===== src/rtl/alu_execute_unit_if.sv =====
// Operand/result bundle between the register-file read side and the ALU execute stage.
// Latency: none; this is wiring only.
// Backpressure: none; start is honoured only when the execute stage is idle, otherwise it is dropped.
interface alu_execute_unit_if #(
    parameter int WIDTH = 8,
    parameter int SEL_W = 4
) ();
    logic             start;
    logic [2:0]       op;
    logic [WIDTH-1:0] A;
    logic [WIDTH-1:0] B;
    logic [SEL_W-1:0] dest_sel;
    logic             busy;
    logic             done;
    logic             wr_en;
    logic [WIDTH-1:0] result;
    logic [SEL_W-1:0] result_sel;
    logic             carry;
    logic             zero;

    // Request side: issues operations and consumes write-back results.
    modport master (
        output start, op, A, B, dest_sel,
        input  busy, done, wr_en, result, result_sel, carry, zero
    );

    // Execute side.
    modport slave (
        input  start, op, A, B, dest_sel,
        output busy, done, wr_en, result, result_sel, carry, zero
    );
endinterface


===== src/rtl/alu_execute_unit.sv =====
// ALU execute stage: 8 ops on captured operands, write-back strobe to the register file.
// Latency: done follows the accept edge by 1 cycle (ADD/SUB/logic/PASS), WIDTH cycles (MUL) or max(shamt,1) cycles (SHL).
// Backpressure: one op in flight; start arriving while busy is dropped, not queued.
module alu_execute_unit #(
    parameter int WIDTH = 8,
    parameter int SEL_W = 4
) (
    input  logic clk,
    input  logic rst_n,
    alu_execute_unit_if.slave bus
);

    // Counter must cover both the MUL iteration count and the 3-bit shift amount.
    localparam int CNT_W = ($clog2(WIDTH) > 3) ? $clog2(WIDTH) : 3;

    localparam logic [2:0] OP_ADD  = 3'b000;
    localparam logic [2:0] OP_SUB  = 3'b001;
    localparam logic [2:0] OP_AND  = 3'b010;
    localparam logic [2:0] OP_OR   = 3'b011;
    localparam logic [2:0] OP_XOR  = 3'b100;
    localparam logic [2:0] OP_SHL  = 3'b101;
    localparam logic [2:0] OP_MUL  = 3'b110;
    localparam logic [2:0] OP_PASS = 3'b111;

    typedef enum logic [1:0] {
        IDLE = 2'd0,
        EXEC = 2'd1,
        DONE = 2'd2
    } state_t;

    state_t state;
    state_t state_next;

    // Operands captured at accept; later changes on the inputs are ignored.
    logic [2:0]         op_q;
    logic [WIDTH-1:0]   a_q;
    logic [WIDTH-1:0]   b_q;
    logic [SEL_W-1:0]   sel_q;
    logic [CNT_W-1:0]   cnt;

    // Iterative datapath: mcand shifts left (MUL multiplicand / SHL shifter),
    // mplier shifts right exposing one multiplier bit per cycle.
    logic [2*WIDTH-1:0] mcand_q;
    logic [WIDTH-1:0]   mplier_q;
    logic [2*WIDTH-1:0] prod_q;

    // Write-back registers, held until the next completion.
    logic [WIDTH-1:0]   result_q;
    logic [SEL_W-1:0]   result_sel_q;
    logic               carry_q;
    logic               zero_q;

    logic [2:0]         shamt;
    logic [WIDTH:0]     sum_ext;
    logic [WIDTH:0]     diff_ext;
    logic [2*WIDTH-1:0] prod_next;
    logic               exec_last;
    logic [WIDTH-1:0]   res_next;
    logic               carry_next;

    assign shamt     = b_q[2:0];
    assign sum_ext   = {1'b0, a_q} + {1'b0, b_q};
    assign diff_ext  = {1'b0, a_q} - {1'b0, b_q};
    assign prod_next = prod_q + (mplier_q[0] ? mcand_q : '0);

    // Decide whether the current EXEC cycle is the final iteration for this op.
    always_comb begin
        exec_last = 1'b1;
        case (op_q)
            OP_MUL:  exec_last = (cnt == CNT_W'(WIDTH - 1));
            OP_SHL:  exec_last = (shamt == 3'd0) || (cnt == (CNT_W'(shamt) - CNT_W'(1)));
            default: exec_last = 1'b1;
        endcase
    end

    // Result and carry as they will be registered on the final EXEC edge.
    always_comb begin
        res_next   = '0;
        carry_next = 1'b0;
        case (op_q)
            OP_ADD: begin
                res_next   = sum_ext[WIDTH-1:0];
                carry_next = sum_ext[WIDTH];
            end
            OP_SUB: begin
                res_next   = diff_ext[WIDTH-1:0];
                carry_next = diff_ext[WIDTH];
            end
            OP_AND:  res_next = a_q & b_q;
            OP_OR:   res_next = a_q | b_q;
            OP_XOR:  res_next = a_q ^ b_q;
            OP_SHL: begin
                if (shamt == 3'd0) begin
                    res_next = a_q;
                end else begin
                    // mcand already holds A shifted by cnt; this cycle does the last shift.
                    res_next   = {mcand_q[WIDTH-2:0], 1'b0};
                    carry_next = mcand_q[WIDTH-1];
                end
            end
            OP_MUL: begin
                res_next   = prod_next[WIDTH-1:0];
                carry_next = |prod_next[2*WIDTH-1:WIDTH];
            end
            OP_PASS: res_next = a_q;
            default: res_next = a_q;
        endcase
    end

    // FSM state register.
    always_ff @(posedge clk or negedge rst_n) begin
        if (!rst_n) begin
            state <= IDLE;
        end else begin
            state <= state_next;
        end
    end

    // FSM next-state: accept only in IDLE, leave DONE after exactly one cycle.
    always_comb begin
        state_next = state;
        case (state)
            IDLE:    if (bus.start) state_next = EXEC;
            EXEC:    if (exec_last) state_next = DONE;
            DONE:    state_next = IDLE;
            default: state_next = IDLE;
        endcase
    end

    // Operand capture, per-cycle iteration and write-back register update.
    always_ff @(posedge clk or negedge rst_n) begin
        if (!rst_n) begin
            op_q         <= '0;
            a_q          <= '0;
            b_q          <= '0;
            sel_q        <= '0;
            cnt          <= '0;
            mcand_q      <= '0;
            mplier_q     <= '0;
            prod_q       <= '0;
            result_q     <= '0;
            result_sel_q <= '0;
            carry_q      <= 1'b0;
            zero_q       <= 1'b0;
        end else begin
            case (state)
                IDLE: begin
                    if (bus.start) begin
                        op_q     <= bus.op;
                        a_q      <= bus.A;
                        b_q      <= bus.B;
                        sel_q    <= bus.dest_sel;
                        cnt      <= '0;
                        mcand_q  <= {{WIDTH{1'b0}}, bus.A};
                        mplier_q <= bus.B;
                        prod_q   <= '0;
                    end
                end
                EXEC: begin
                    cnt      <= cnt + CNT_W'(1);
                    mcand_q  <= mcand_q << 1;
                    mplier_q <= mplier_q >> 1;
                    prod_q   <= prod_next;
                    if (exec_last) begin
                        result_q     <= res_next;
                        carry_q      <= carry_next;
                        zero_q       <= (res_next == '0);
                        result_sel_q <= sel_q;
                    end
                end
                default: begin
                end
            endcase
        end
    end

    assign bus.busy       = (state != IDLE);
    assign bus.done       = (state == DONE);
    assign bus.wr_en      = (state == DONE);
    assign bus.result     = result_q;
    assign bus.result_sel = result_sel_q;
    assign bus.carry      = carry_q;
    assign bus.zero       = zero_q;

endmodule

===== src/flat_wrapper.sv =====
// flat-port wrapper written by rule: the top's interface ports become plain ports
module alu_execute_unit_flat 
#(
    parameter int WIDTH = 8,
    parameter int SEL_W = 4
)
  (clk, rst_n, bus_start, bus_op, bus_A, bus_B, bus_dest_sel, bus_busy, bus_done, bus_wr_en, bus_result, bus_result_sel, bus_carry, bus_zero);
  alu_execute_unit_if #(.WIDTH(WIDTH), .SEL_W(SEL_W)) bus_i ();
  input  logic clk;
  input  logic rst_n;
  input wire logic [$bits(bus_i.start)-1:0] bus_start;
  input wire logic [$bits(bus_i.op)-1:0] bus_op;
  input wire logic [$bits(bus_i.A)-1:0] bus_A;
  input wire logic [$bits(bus_i.B)-1:0] bus_B;
  input wire logic [$bits(bus_i.dest_sel)-1:0] bus_dest_sel;
  output wire logic [$bits(bus_i.busy)-1:0] bus_busy;
  output wire logic [$bits(bus_i.done)-1:0] bus_done;
  output wire logic [$bits(bus_i.wr_en)-1:0] bus_wr_en;
  output wire logic [$bits(bus_i.result)-1:0] bus_result;
  output wire logic [$bits(bus_i.result_sel)-1:0] bus_result_sel;
  output wire logic [$bits(bus_i.carry)-1:0] bus_carry;
  output wire logic [$bits(bus_i.zero)-1:0] bus_zero;
  assign bus_i.start = bus_start;
  assign bus_i.op = bus_op;
  assign bus_i.A = bus_A;
  assign bus_i.B = bus_B;
  assign bus_i.dest_sel = bus_dest_sel;
  assign bus_busy = bus_i.busy;
  assign bus_done = bus_i.done;
  assign bus_wr_en = bus_i.wr_en;
  assign bus_result = bus_i.result;
  assign bus_result_sel = bus_i.result_sel;
  assign bus_carry = bus_i.carry;
  assign bus_zero = bus_i.zero;
  alu_execute_unit #(.WIDTH(WIDTH), .SEL_W(SEL_W)) u_core (.clk(clk), .rst_n(rst_n), .bus(bus_i));
endmodule

===== config.mk =====
export PLATFORM = asap7
export DESIGN_NAME = alu_execute_unit_flat
export DESIGN_NICKNAME = d
export VERILOG_FILES = /design/src/rtl/alu_execute_unit_if.sv /design/src/rtl/alu_execute_unit.sv /design/src/flat_wrapper.sv
export SDC_FILE = /design/constraint.sdc
export NUM_CORES = 1
export LEC_CHECK = 0
export ABC_AREA = 1
export BUFFER_PORTS_ARGS = -buffer_cell BUFx2_ASAP7_75t_R
export CELL_PAD_IN_SITES_DETAIL_PLACEMENT = 1
export CELL_PAD_IN_SITES_GLOBAL_PLACEMENT = 1
export CORE_UTILIZATION = 25
export CORNER = TC
export CTS_CLUSTER_DIAMETER = 15
export DETAILED_ROUTE_END_ITERATION = 16
export PLACE_DENSITY_LB_ADDON = 0.1
export RECOVER_POWER = 50
export SETUP_SLACK_MARGIN = 40.0
export SYNTH_ARGS = -nofsm -noshare
export SYNTH_HDL_FRONTEND = slang
export SYNTH_SLANG_ARGS = --single-unit

===== constraint.sdc =====
# times in ps, capacitances in fF
create_clock -name clk -period 590 [get_ports clk]
set_input_delay 29.5 -clock clk [delete_from_list [all_inputs] [get_ports clk]]
set_output_delay 29.5 -clock clk [all_outputs]
set_load 3 [all_outputs]

-- Word level (Yosys, flattened, before mapping)
Cells that the tools add are included.
- bits of input ports: 26
- ROM bits: 0
- bits in writable memories: 0
- register bits: 82
- output and inout port bits: 17
- memories: 0
- bits in latches: 0
- word-level logic and storage cells: 63
- reductions and logical operators: 12
- muxes and demuxes: 17
- magnitude comparators: 0
- bitwise logic cells: 3
- div/mod/pow operators: 0
- multiply operators: 0
- eq/ne operators: 13
- add/sub/neg operators: 5
- shift operators: 0
- operator list (operator ; count):
    one-hot mux 16 bit (2 select lines) ; 2
    one-hot mux 8 bit (8 select lines) ; 1
    2-to-1 mux 16 bit ; 3
    adder 16 bit ; 1
    2-to-1 mux 8 bit ; 2
    one-hot mux 8 bit (2 select lines) ; 1
    == test 3 bit (second input constant) ; 5
    adder 8 x 8 -> 9 bit ; 1
    subtractor 8 x 8 -> 9 bit ; 1
    bitwise AND 8 bit ; 1
    zero test 8 bit ; 1
    OR 8 bit ; 1
    AND reduction 2 bit ; 4
    OR reduction 8 bit ; 1
    XOR 8 bit ; 1
    == test 3 x 2 -> 1 bit (second input constant) ; 2
    zero test 3 bit ; 2
    one-hot mux 3 bit (2 select lines) ; 1
    2-to-1 mux 2 bit ; 2
    one-hot mux 1 bit (4 select lines) ; 1
    one-hot mux 2 bit (2 select lines) ; 1
    nonzero test 2 bit ; 2
    adder 3 x 1 -> 3 bit (second input constant) ; 1
    == test 3 x 1 -> 1 bit (second input constant) ; 1
    11 further kinds ; 11

-- Depth between registers and ports, before layout
Gate-level depths: netlist (run 1).
- depth in word-level cells: 6
- depth in mapped cells: 16
- depth with buffers taken out: 16

-- Worst setup path after synthesis (run 1)
Ideal clock, no wire load.
- path type: register -> register
- from: register u_core.b_q[1]
- to: register u_core.zero_q (netlist: u_core.bus.zero)
- clock period less this slack: 439.7 ps
- setup time: 23.1 ps
- arrival: 416.6 ps
- required time: 566.9 ps
- cell stages (with the launch flop): 14
- slack: 150.3 ps
- path buffers: 0
- cell sequence: DFFASRHQNx1 -> INVx1 -> FAx1 -> FAx1 -> INVx1 -> FAx1 -> INVx1 -> FAx1 -> XNOR2x2 -> AOI22x1 -> AND4x2 -> AND3x2 -> NAND2x1 -> OAI21x1
- word-level cells in the longest chain between the ends: 5
- RTL lines (item ; RTL line ; text):
    from (decl) ; alu_execute_unit.sv:37 ; logic [WIDTH-1:0] b_q;
    from (signal assigned) ; alu_execute_unit.sv:151 ; b_q <= bus.B;
    branches (longest 5 deep; another with subtractor 8 x 8 -> 9 bit) ; - ;
    to (signal assigned) ; alu_execute_unit.sv:167 ; zero_q <= (res_next == '0);
    to (decl) ; alu_execute_unit.sv:51 ; logic zero_q;
Parallel ways; which one is timed is not known.
A chain may end at the register's enable or synchronous reset.

-- Final worst setup path (run 1)
Ends and elaborated chain as after synthesis.

==> results of run 1 <==
power by group through the flow:
stage | combinational [W] | clock, W | sequential [W]
4_1_cts | 0.000832 | 0.000117 | 0.000330
6_report | 0.000823 | 0.000114 | 0.000329
3_5_place_dp | 0.000825 | 0 | 0.000335
3_3_place_gp | 0.000821 | 0 | 0.000335
5_1_grt | 0.000874 | 0.000123 | 0.000336
2_1_floorplan | 0.000733 | 0 | 0.000316
cell type report:
cell class / instances / share of cell area [%]
multi-input combinational: 484 / 49.1
timing repair buffer: 96 / 6.74
tie: 82 / 3.41
inverter: 130 / 5.61
sequential: 82 / 29.5
tap: 140 / 3.88
clock inverter: 1 / 0.0692
clock buffer: 15 / 1.68
per-stage QoR:
stage / instance area, um2 / total power [W] / std cells
6_report: 105 / 0.00127 / 1030
5_1_grt: 105 / 0.00133 / 1030
4_1_cts: 105 / 0.00128 / 1029
3_5_place_dp: 100 / 0.00116 / 968
3_3_place_gp: 100 / 0.00116 / 968
2_1_floorplan: 94.8 / 0.00105 / 803
per-layer routing:
layer | share of wire, % | vias up | global-route usage (%)
M1 | - | 2563 | -
M2 | 48 | 3906 | 17.1
M3 | 47 | 209 | 12.8
M4 | 4.0 | 24 | 1.47
M5 | 1.6 | 3 | 1.56
M6 | 0.16 | 0 | 0
M7 | 0 | - | 0
state kept, by name (all words and copies together), names as in the netlist:
signal and flops:
u_core.bus.result 8, u_core.op_q 3, u_core.cnt 3, u_core.b_q 8
u_core.mcand_q 16, u_core.sel_q 4, u_core.a_q 8, u_core.state 2
u_core.mplier_q 8, u_core.bus.result_sel 4, u_core.bus.carry 1, u_core.bus.zero 1
u_core.prod_q 16
cells in the final DEF, fill, tap and decap left out, types with 5 or more instances in the layout:
cell,instances
XOR2x2_ASAP7_75t_R,29
AO21x1_ASAP7_75t_R,88
AOI21x1_ASAP7_75t_R,28
NOR2x2_ASAP7_75t_R,6
NAND2x2_ASAP7_75t_R,12
DFFASRHQNx1_ASAP7_75t_R,82
NOR2x1_ASAP7_75t_R,98
OA21x2_ASAP7_75t_R,22
AND3x1_ASAP7_75t_R,11
OAI22x1_ASAP7_75t_R,6
OR3x1_ASAP7_75t_R,7
BUFx3_ASAP7_75t_R,7
NAND2x1_ASAP7_75t_R,54
AO32x1_ASAP7_75t_R,23
BUFx2_ASAP7_75t_R,91
INVx2_ASAP7_75t_R,5
OAI21x1_ASAP7_75t_R,37
NAND3x1_ASAP7_75t_R,10
TIEHIx1_ASAP7_75t_R,82
BUFx4_ASAP7_75t_R,9
FAx1_ASAP7_75t_R,8
AND2x2_ASAP7_75t_R,21
INVx1_ASAP7_75t_R,124
what timing repair did:
action,CTS,global route
setup buffers,0,0
resized for setup,0,0
endpoints found under the hold margin,66,1
hold buffers,45,1
final timing paths:
path	startpoint	endpoint	slack, ps	cells past startpoint
max	u_core.b_q[1]	u_core.bus.zero	120	13
min	bus_A[4]	u_core.a_q[4]	4	3
max reg2reg	u_core.b_q[1]	u_core.bus.zero	120	13
min reg2reg	u_core.prod_q[13]	u_core.prod_q[13]	57	1
max in group asynchronous	rst_n	u_core.sel_q[1]	403	4
min in group asynchronous	rst_n	u_core.mcand_q[1]	13	3
logic make-up after synthesis:
kind of cell	count (synthesis)	synth area share, %
adder cells (fa/ha/maj)	9	1.93
other	1	0.0479
XOR/XNOR	32	5.63
AO/OA/AOI/OAI	216	25.1
flip-flops	82	34.1
buffers and inverters	155	9.21
AND/OR/NAND/NOR	227	24.0
tightest hold or removal path, stage by stage:
cell,delay [ps]
BUFx2_ASAP7_75t_R,15
BUFx2_ASAP7_75t_R,22
AO21x1_ASAP7_75t_R,22
==> impl_results.rst, run 1 <==
.. list-table::
   :header-rows: 1

   * - Metric
     - Value
   * - Port buffer count
     - 42
   * - Layout overhead on the synthesized area
     - 15.4%
   * - Endpoint class of the critical path
     - register
   * - Number of endpoints failing setup at the final stage
     - 0
   * - Clock sinks
     - 82
   * - Fraction of the yosys area taken by sequential cells
     - between 30% and 40%
   * - Count of max-cap constraint violations
     - 0
   * - Share of total power in the clock network
     - ~9.0%
   * - Clock transition at path regs
     - approximately 26 ps
   * - Register bit total from synthesis
     - between 80 and 90
   * - Crit Path Max Fanout
     - 5
   * - Slew Limit Headroom
     - about 18%
   * - Clock skew
     - approximately 4.5 ps
   * - DRT M2 WL
     - 1.15 mm
   * - Routability Congestion
     - between 0.5 and 0.6
   * - WL final
     - ~2.4 mm
   * - Power density over the cells
     - around 12000 mW/mm2
   * - Pre-Repair DR Iteration Count
     - 4
   * - Syn Std Cell Area
     - 91.2 um2
   * - Starting DRT DRC Count
     - ~150
   * - Worst endpoint required time
     - ~640 ps
   * - Share of the synthesized area in the top cell type
     - 34.1%
   * - Die width
     - 21.1 um
   * - Filler Cell Count
     - 2021
   * - Cell with the most instances after synthesis
     - INVx1_ASAP7_75t_R
   * - Number of vias per cell after detailed routing
     - ~6.5
   * - Delay-heaviest family, CP
     - adder cells
   * - Most used flip-flop cell after synthesis
     - DFFASRHQNx1_ASAP7_75t_R
   * - Final net count
     - 919
   * - Smallest hold slack
     - between 3 and 4 ps
   * - Starting utilization of the core area
     - 25.3%
   * - Data arrival time at the worst-slack endpoint
     - roughly 520 ps
   * - Cell internal power dissipation
     - ~0.00064 W
   * - Final antenna diode count
     - 0
   * - Die Y
     - 21.1 um
   * - Unrepaired setup endpoints after global routing
     - no
   * - Minimum clock period
     - roughly 470 ps
   * - Core occupancy in the finished layout
     - 29.2%
   * - Synthesis warning total
     - 1
   * - DRC viols
     - 0
   * - Clock tree from TritonCTS
     - done
   * - Ports placed on the boundary
     - 43
   * - Post-route antenna net violation count
     - 0
   * - Dominant cell type by count on the critical path
     - FAx1_ASAP7_75t_R
   * - Worst path slowest cell
     - DFFASRHQNx1_ASAP7_75t_R
   * - Sequential Power Share
     - 26.0%
   * - Cell count after synthesis
     - between 700 and 800
   * - Commonest cells in the synthesized netlist
     - INVx1_ASAP7_75t_R, NOR2x1_ASAP7_75t_R, AO21x1_ASAP7_75t_R
   * - M3 WL post-DR
     - about 1.1 mm
   * - Placed wire-length estimate
     - roughly 1.9 mm
   * - Area of all sequential standard cells
     - approximately 31 um2
   * - Htree depth
     - 3
   * - Actual transition at the worst max-transition pin
     - approximately 260 ps
   * - Critical Path, Cell by Cell
     - INVx1 -> FAx1 -> FAx1 -> INVx1 -> FAx1 -> INVx1 -> FAx1 -> XNOR2x2 -> AOI22x1 -> AND4x2 -> AND3x2 -> NAND2x1 -> OAI21x1
   * - Critical Setup Path Class
     - register to register
   * - Clock root buffer
     - BUFx4_ASAP7_75t_R
   * - Run status
     - complete, no violations
   * - Switching power share of the total
     - around 50%
   * - Maximum resistive drop on vdd
     - between 0.002 and 0.0025 V
   * - Std-Cell Rows
     - 70
   * - Total net switching power
     - 0.000626 W
   * - Maximum clock frequency
     - between 2000 and 2500 MHz
   * - Period utilisation layout
     - approximately four fifths
   * - Kind of launch point of the worst setup path
     - register
   * - Worst min-delay path category
     - input port to register
   * - Final-layout setup total negative slack
     - 0 ps
   * - Clock buffer count from CTS
     - 9
   * - Clock latency reported for the late side of the worst-skew pair
     - 68 ps
   * - Syn_area_per_cell
     - ~0.13 um2
   * - Static power due to leakage
     - just over 70 nW
   * - Total Die Area
     - about 450 um2
   * - Remaining Overflow, GRT
     - 0
   * - Global-route wire length before repair
     - around 3.7 mm
   * - Most area-hungry cell type in the Yosys netlist
     - DFFASRHQNx1_ASAP7_75t_R
   * - Proportion of power drawn by combinational gates
     - ~65%
   * - Vias after detailed routing
     - roughly 6700
   * - GRT Util Overall
     - around 6.8%
   * - Area of the core
     - 360 um2
   * - Number of global-route vias before repair
     - approximately 6500
   * - Worst setup slack before clock tree synthesis
     - 120 ps
   * - Share of synthesized registers carrying an async set or reset
     - between 90% and 100%
   * - Routed len/inst
     - 2.36 um
   * - Multi-input logic area
     - 51.7 um2
   * - M4 wire length
     - ~96 um
   * - Pin count of the biggest net entering global routing
     - between 50 and 60
   * - Unique cell type count in the Yosys netlist
     - 39
   * - Max-slew violation total from the final report
     - 0
   * - Largest incremental delay on the critical path
     - approximately 80 ps
   * - Final hold violation count
     - 0
   * - Ratio of cells with drive above 1 in the final layout
     - about 25%
   * - Buffers and inverters on the worst path
     - 3
   * - Worst-case clock buffer depth
     - 2
   * - Final WS setup
     - 120 ps
   * - Area contributors post-synth
     - DFFASRHQNx1_ASAP7_75t_R, NOR2x1_ASAP7_75t_R, AO21x1_ASAP7_75t_R
Power figures use the tool's default switching activity.
==> run 2: changes to the inputs <==
- clock period: 590 -> 380 ps (I/O delays scaled with it)
==> impl_results.rst, run 2 (same netlist as run 1, synthesis figures left out) <==
.. list-table::
   :header-rows: 1

   * - Metric
     - Value
   * - Run status
     - finished, violations left (was complete, no violations)
   * - Violations in the final reports
     - slew limit, setup timing
   * - Power density over the cells
     - 19300 mW/mm2 (was 12000 mW/mm2)
   * - Highest-count cells in the layout ignoring fill and taps
     - INVx1_ASAP7_75t_R, BUFx2_ASAP7_75t_R, NOR2x1_ASAP7_75t_R, AO21x1_ASAP7_75t_R (was INVx1_ASAP7_75t_R, NOR2x1_ASAP7_75t_R, BUFx2_ASAP7_75t_R, AO21x1_ASAP7_75t_R)
   * - Endpoint class of the critical path
     - register (unchanged)
   * - Area of the core
     - 360 um2 (unchanged)
   * - Kind of launch point of the worst setup path
     - register (unchanged)
   * - Data arrival time at the worst-slack endpoint
     - 478 ps (was 520 ps)
   * - Std-Cell Rows
     - 70 (unchanged)
   * - Total Die Area
     - 445 um2 (unchanged)
   * - DRT M2 WL
     - 1.21 mm (was 1.15 mm)
   * - Number of stages on the worst hold path
     - 4 (was 3)
   * - Routed len/inst
     - 2.26 um (was 2.36 um)
   * - Critical Setup Path Class
     - register to register (unchanged)
   * - Unrepaired setup endpoints after global routing
     - yes (was no)
   * - Routability Congestion
     - 0.556 (was 0.533)
   * - Htree depth
     - 3 (unchanged)
   * - Design area
     - 116 um2 (was 105 um2)
   * - Starting utilization of the core area
     - 25.3% (unchanged)
   * - Die Y
     - 21.1 um (unchanged)
   * - Port buffer count
     - 42 (unchanged)
   * - Leading cell type in the layout, fill and taps excluded
     - INVx1_ASAP7_75t_R (unchanged)
   * - Final hold violation count
     - 0 (unchanged)
   * - Ports placed on the boundary
     - 43 (unchanged)
   * - Slew Limit Headroom
     - -34.4% (was 18.4%)
   * - Clock buffer count from CTS
     - 9 (unchanged)
   * - Minimum clock period
     - 428 ps (was 470 ps)
   * - Crit Path Max Fanout
     - 2 (was 5)
   * - Top flop regs
     - u_core.mcand_q: 16 flops, u_core.prod_q: 16 flops (unchanged)
   * - Placed wire-length estimate
     - 1.93 mm (was 1.85 mm)
   * - Global-route wire length before repair
     - 3.90 mm (was 3.74 mm)
   * - M3 WL post-DR
     - 1.18 mm (was 1.13 mm)
   * - Period utilisation layout
     - 113% (was 79.7%)
   * - Smallest hold slack
     - 6.16 ps (was 3.98 ps)
   * - Pin count of the biggest net entering global routing
     - 83 (was 54)
   * - Count of max-cap constraint violations
     - 0 (unchanged)
   * - Worst setup slack before clock tree synthesis
     - -49.0 ps (was 120 ps)
   * - Post-route antenna net violation count
     - 0 (unchanged)
   * - Clock tree from TritonCTS
     - done (unchanged)
   * - Remaining Overflow, GRT
     - 0 (unchanged)
   * - Static power due to leakage
     - 85.3 nW (was 71.2 nW)
   * - Die width
     - 21.1 um (unchanged)
   * - Worst endpoint required time
     - 430 ps (was 640 ps)
   * - Clock root buffer
     - BUFx4_ASAP7_75t_R (unchanged)
   * - Clock skew
     - 5.39 ps (was 4.50 ps)
   * - Starting DRT DRC Count
     - 116 (was 152)
   * - Worst r2r path cells
     - 13 (unchanged)
   * - WL final
     - 2.55 mm (was 2.43 mm)
   * - Worst min-delay path category
     - input port to register (unchanged)
   * - Final WS setup
     - -48.0 ps (was 120 ps)
   * - Number of endpoints failing setup at the final stage
     - 7 (was 0)
   * - Number of vias per cell after detailed routing
     - 6.37 (was 6.51)
   * - Final net count
     - 1018 (was 919)
   * - Actual transition at the worst max-transition pin
     - 430 ps (was 261 ps)
   * - Vias after detailed routing
     - 7190 (was 6705)
   * - Maximum resistive drop on vdd
     - 0.00458 V (was 0.00219 V)
   * - Internal reg-to-reg setup slack
     - -48 ps (was 120 ps)
   * - Pre-Repair DR Iteration Count
     - 3 (was 4)
   * - Max-slew violation total from the final report
     - 83 (was 0)
   * - Maximum clock frequency
     - 2340 MHz (was 2130 MHz)
   * - Final antenna diode count
     - 0 (unchanged)
   * - Final-layout setup total negative slack
     - -197 ps (was 0 ps)
   * - Placed inst area
     - 105 um2 (was 100 um2)
   * - M4 wire length
     - 111 um (was 96 um)
   * - Number of global-route vias before repair
     - 6967 (was 6546)
   * - Ratio of cells with drive above 1 in the final layout
     - 34.1% (was 24.6%)
   * - Clock transition at path regs
     - 28 ps (was 26 ps)
   * - DRC viols
     - 0 (unchanged)
   * - Worst-case clock buffer depth
     - 2 (unchanged)
   * - GRT Util Overall
     - 7.04% (was 6.75%)
   * - Clock latency reported for the late side of the worst-skew pair
     - 69 ps (was 68 ps)
   * - Clock sinks
     - 82 (unchanged)
   * - Layout overhead on the synthesized area
     - 26.8% (was 15.4%)
-- run 2: per-stage QoR --
step / power (W) / utilization (%) / instances
finish: 0.00224 / 32.1 / 1129
global route: 0.00235 / 32.1 / 1129
CTS: 0.00218 / 31.2 / 1109
detailed placement: 0.00194 / 29.2 / 1020
global placement: 0.00193 / 29.2 / 1020
floorplan: 0.00164 / - / 803
-- run 2: report_power, final --
group	switching [W]	internal [W]	total, W
logic	0.000858	0.000729	0.00159
clock network	0.0000976	0.0000716	0.000169
registers	0.0000990	0.000381	0.000480
total	0.00105	0.00118	0.00224
-- run 2: cell type report --
type	count	area, um2
Clock buffer	13	1.44
Clock inverter	3	0.262
Fill cell	2122	245
Inverter	130	6.05
Multi-Input combinational cell	484	52.6
Sequential cell	82	31.1
Tap cell	140	4.08
Tie cell	82	3.59
Timing Repair Buffer	193	16.1
Timing Repair inverter	2	0.423
-- run 2: critical path, stage by stage (launching register included) --
cell	delay [ps]
DFFASRHQNx1_ASAP7_75t_R	72
NOR2x1_ASAP7_75t_R	26
FAx1_ASAP7_75t_R	28
FAx1_ASAP7_75t_R	28
INVx1_ASAP7_75t_R	18
FAx1_ASAP7_75t_R	32
INVx1_ASAP7_75t_R	20
FAx1_ASAP7_75t_R	36
XNOR2x2_ASAP7_75t_R	45
AOI22x1_ASAP7_75t_R	15
AND4x2_ASAP7_75t_R	37
AND3x4_ASAP7_75t_R	29
NAND2x1_ASAP7_75t_R	10
OAI21x1_ASAP7_75t_R	13
-- run 2: worst paths after layout --
path / startpoint / endpoint
min: bus_A[1] / u_core.a_q[1]
max in group asynchronous: rst_n / u_core.sel_q[0]
max reg2reg: u_core.a_q[0] / u_core.bus.zero
min reg2reg: u_core.bus.result[2] / u_core.bus.result[2]
max: u_core.a_q[0] / u_core.bus.zero
min in group asynchronous: rst_n / u_core.mcand_q[10]
-- run 2: timing repair --
action                                  in CTS  in global routing
endpoints found under the hold margin      120                  8
gates resized for setup                      5                 31
pin swaps                                    6                 26
setup buffers                               11                 13
endpoints found under the setup margin      16                 24
cloned                                       1                  3
hold buffers                                61                  4
-- run 2: routing by layer --
metal  vias up  GRT usage (%)  part of all wire, %
M1        2760              -                    -
M2        4157           17.9                   48
M3         236           13.3                   46
M4          35           1.49                  4.4
M5           2           1.59                  1.6
M6           0              0                    0
M7           -              0                    0
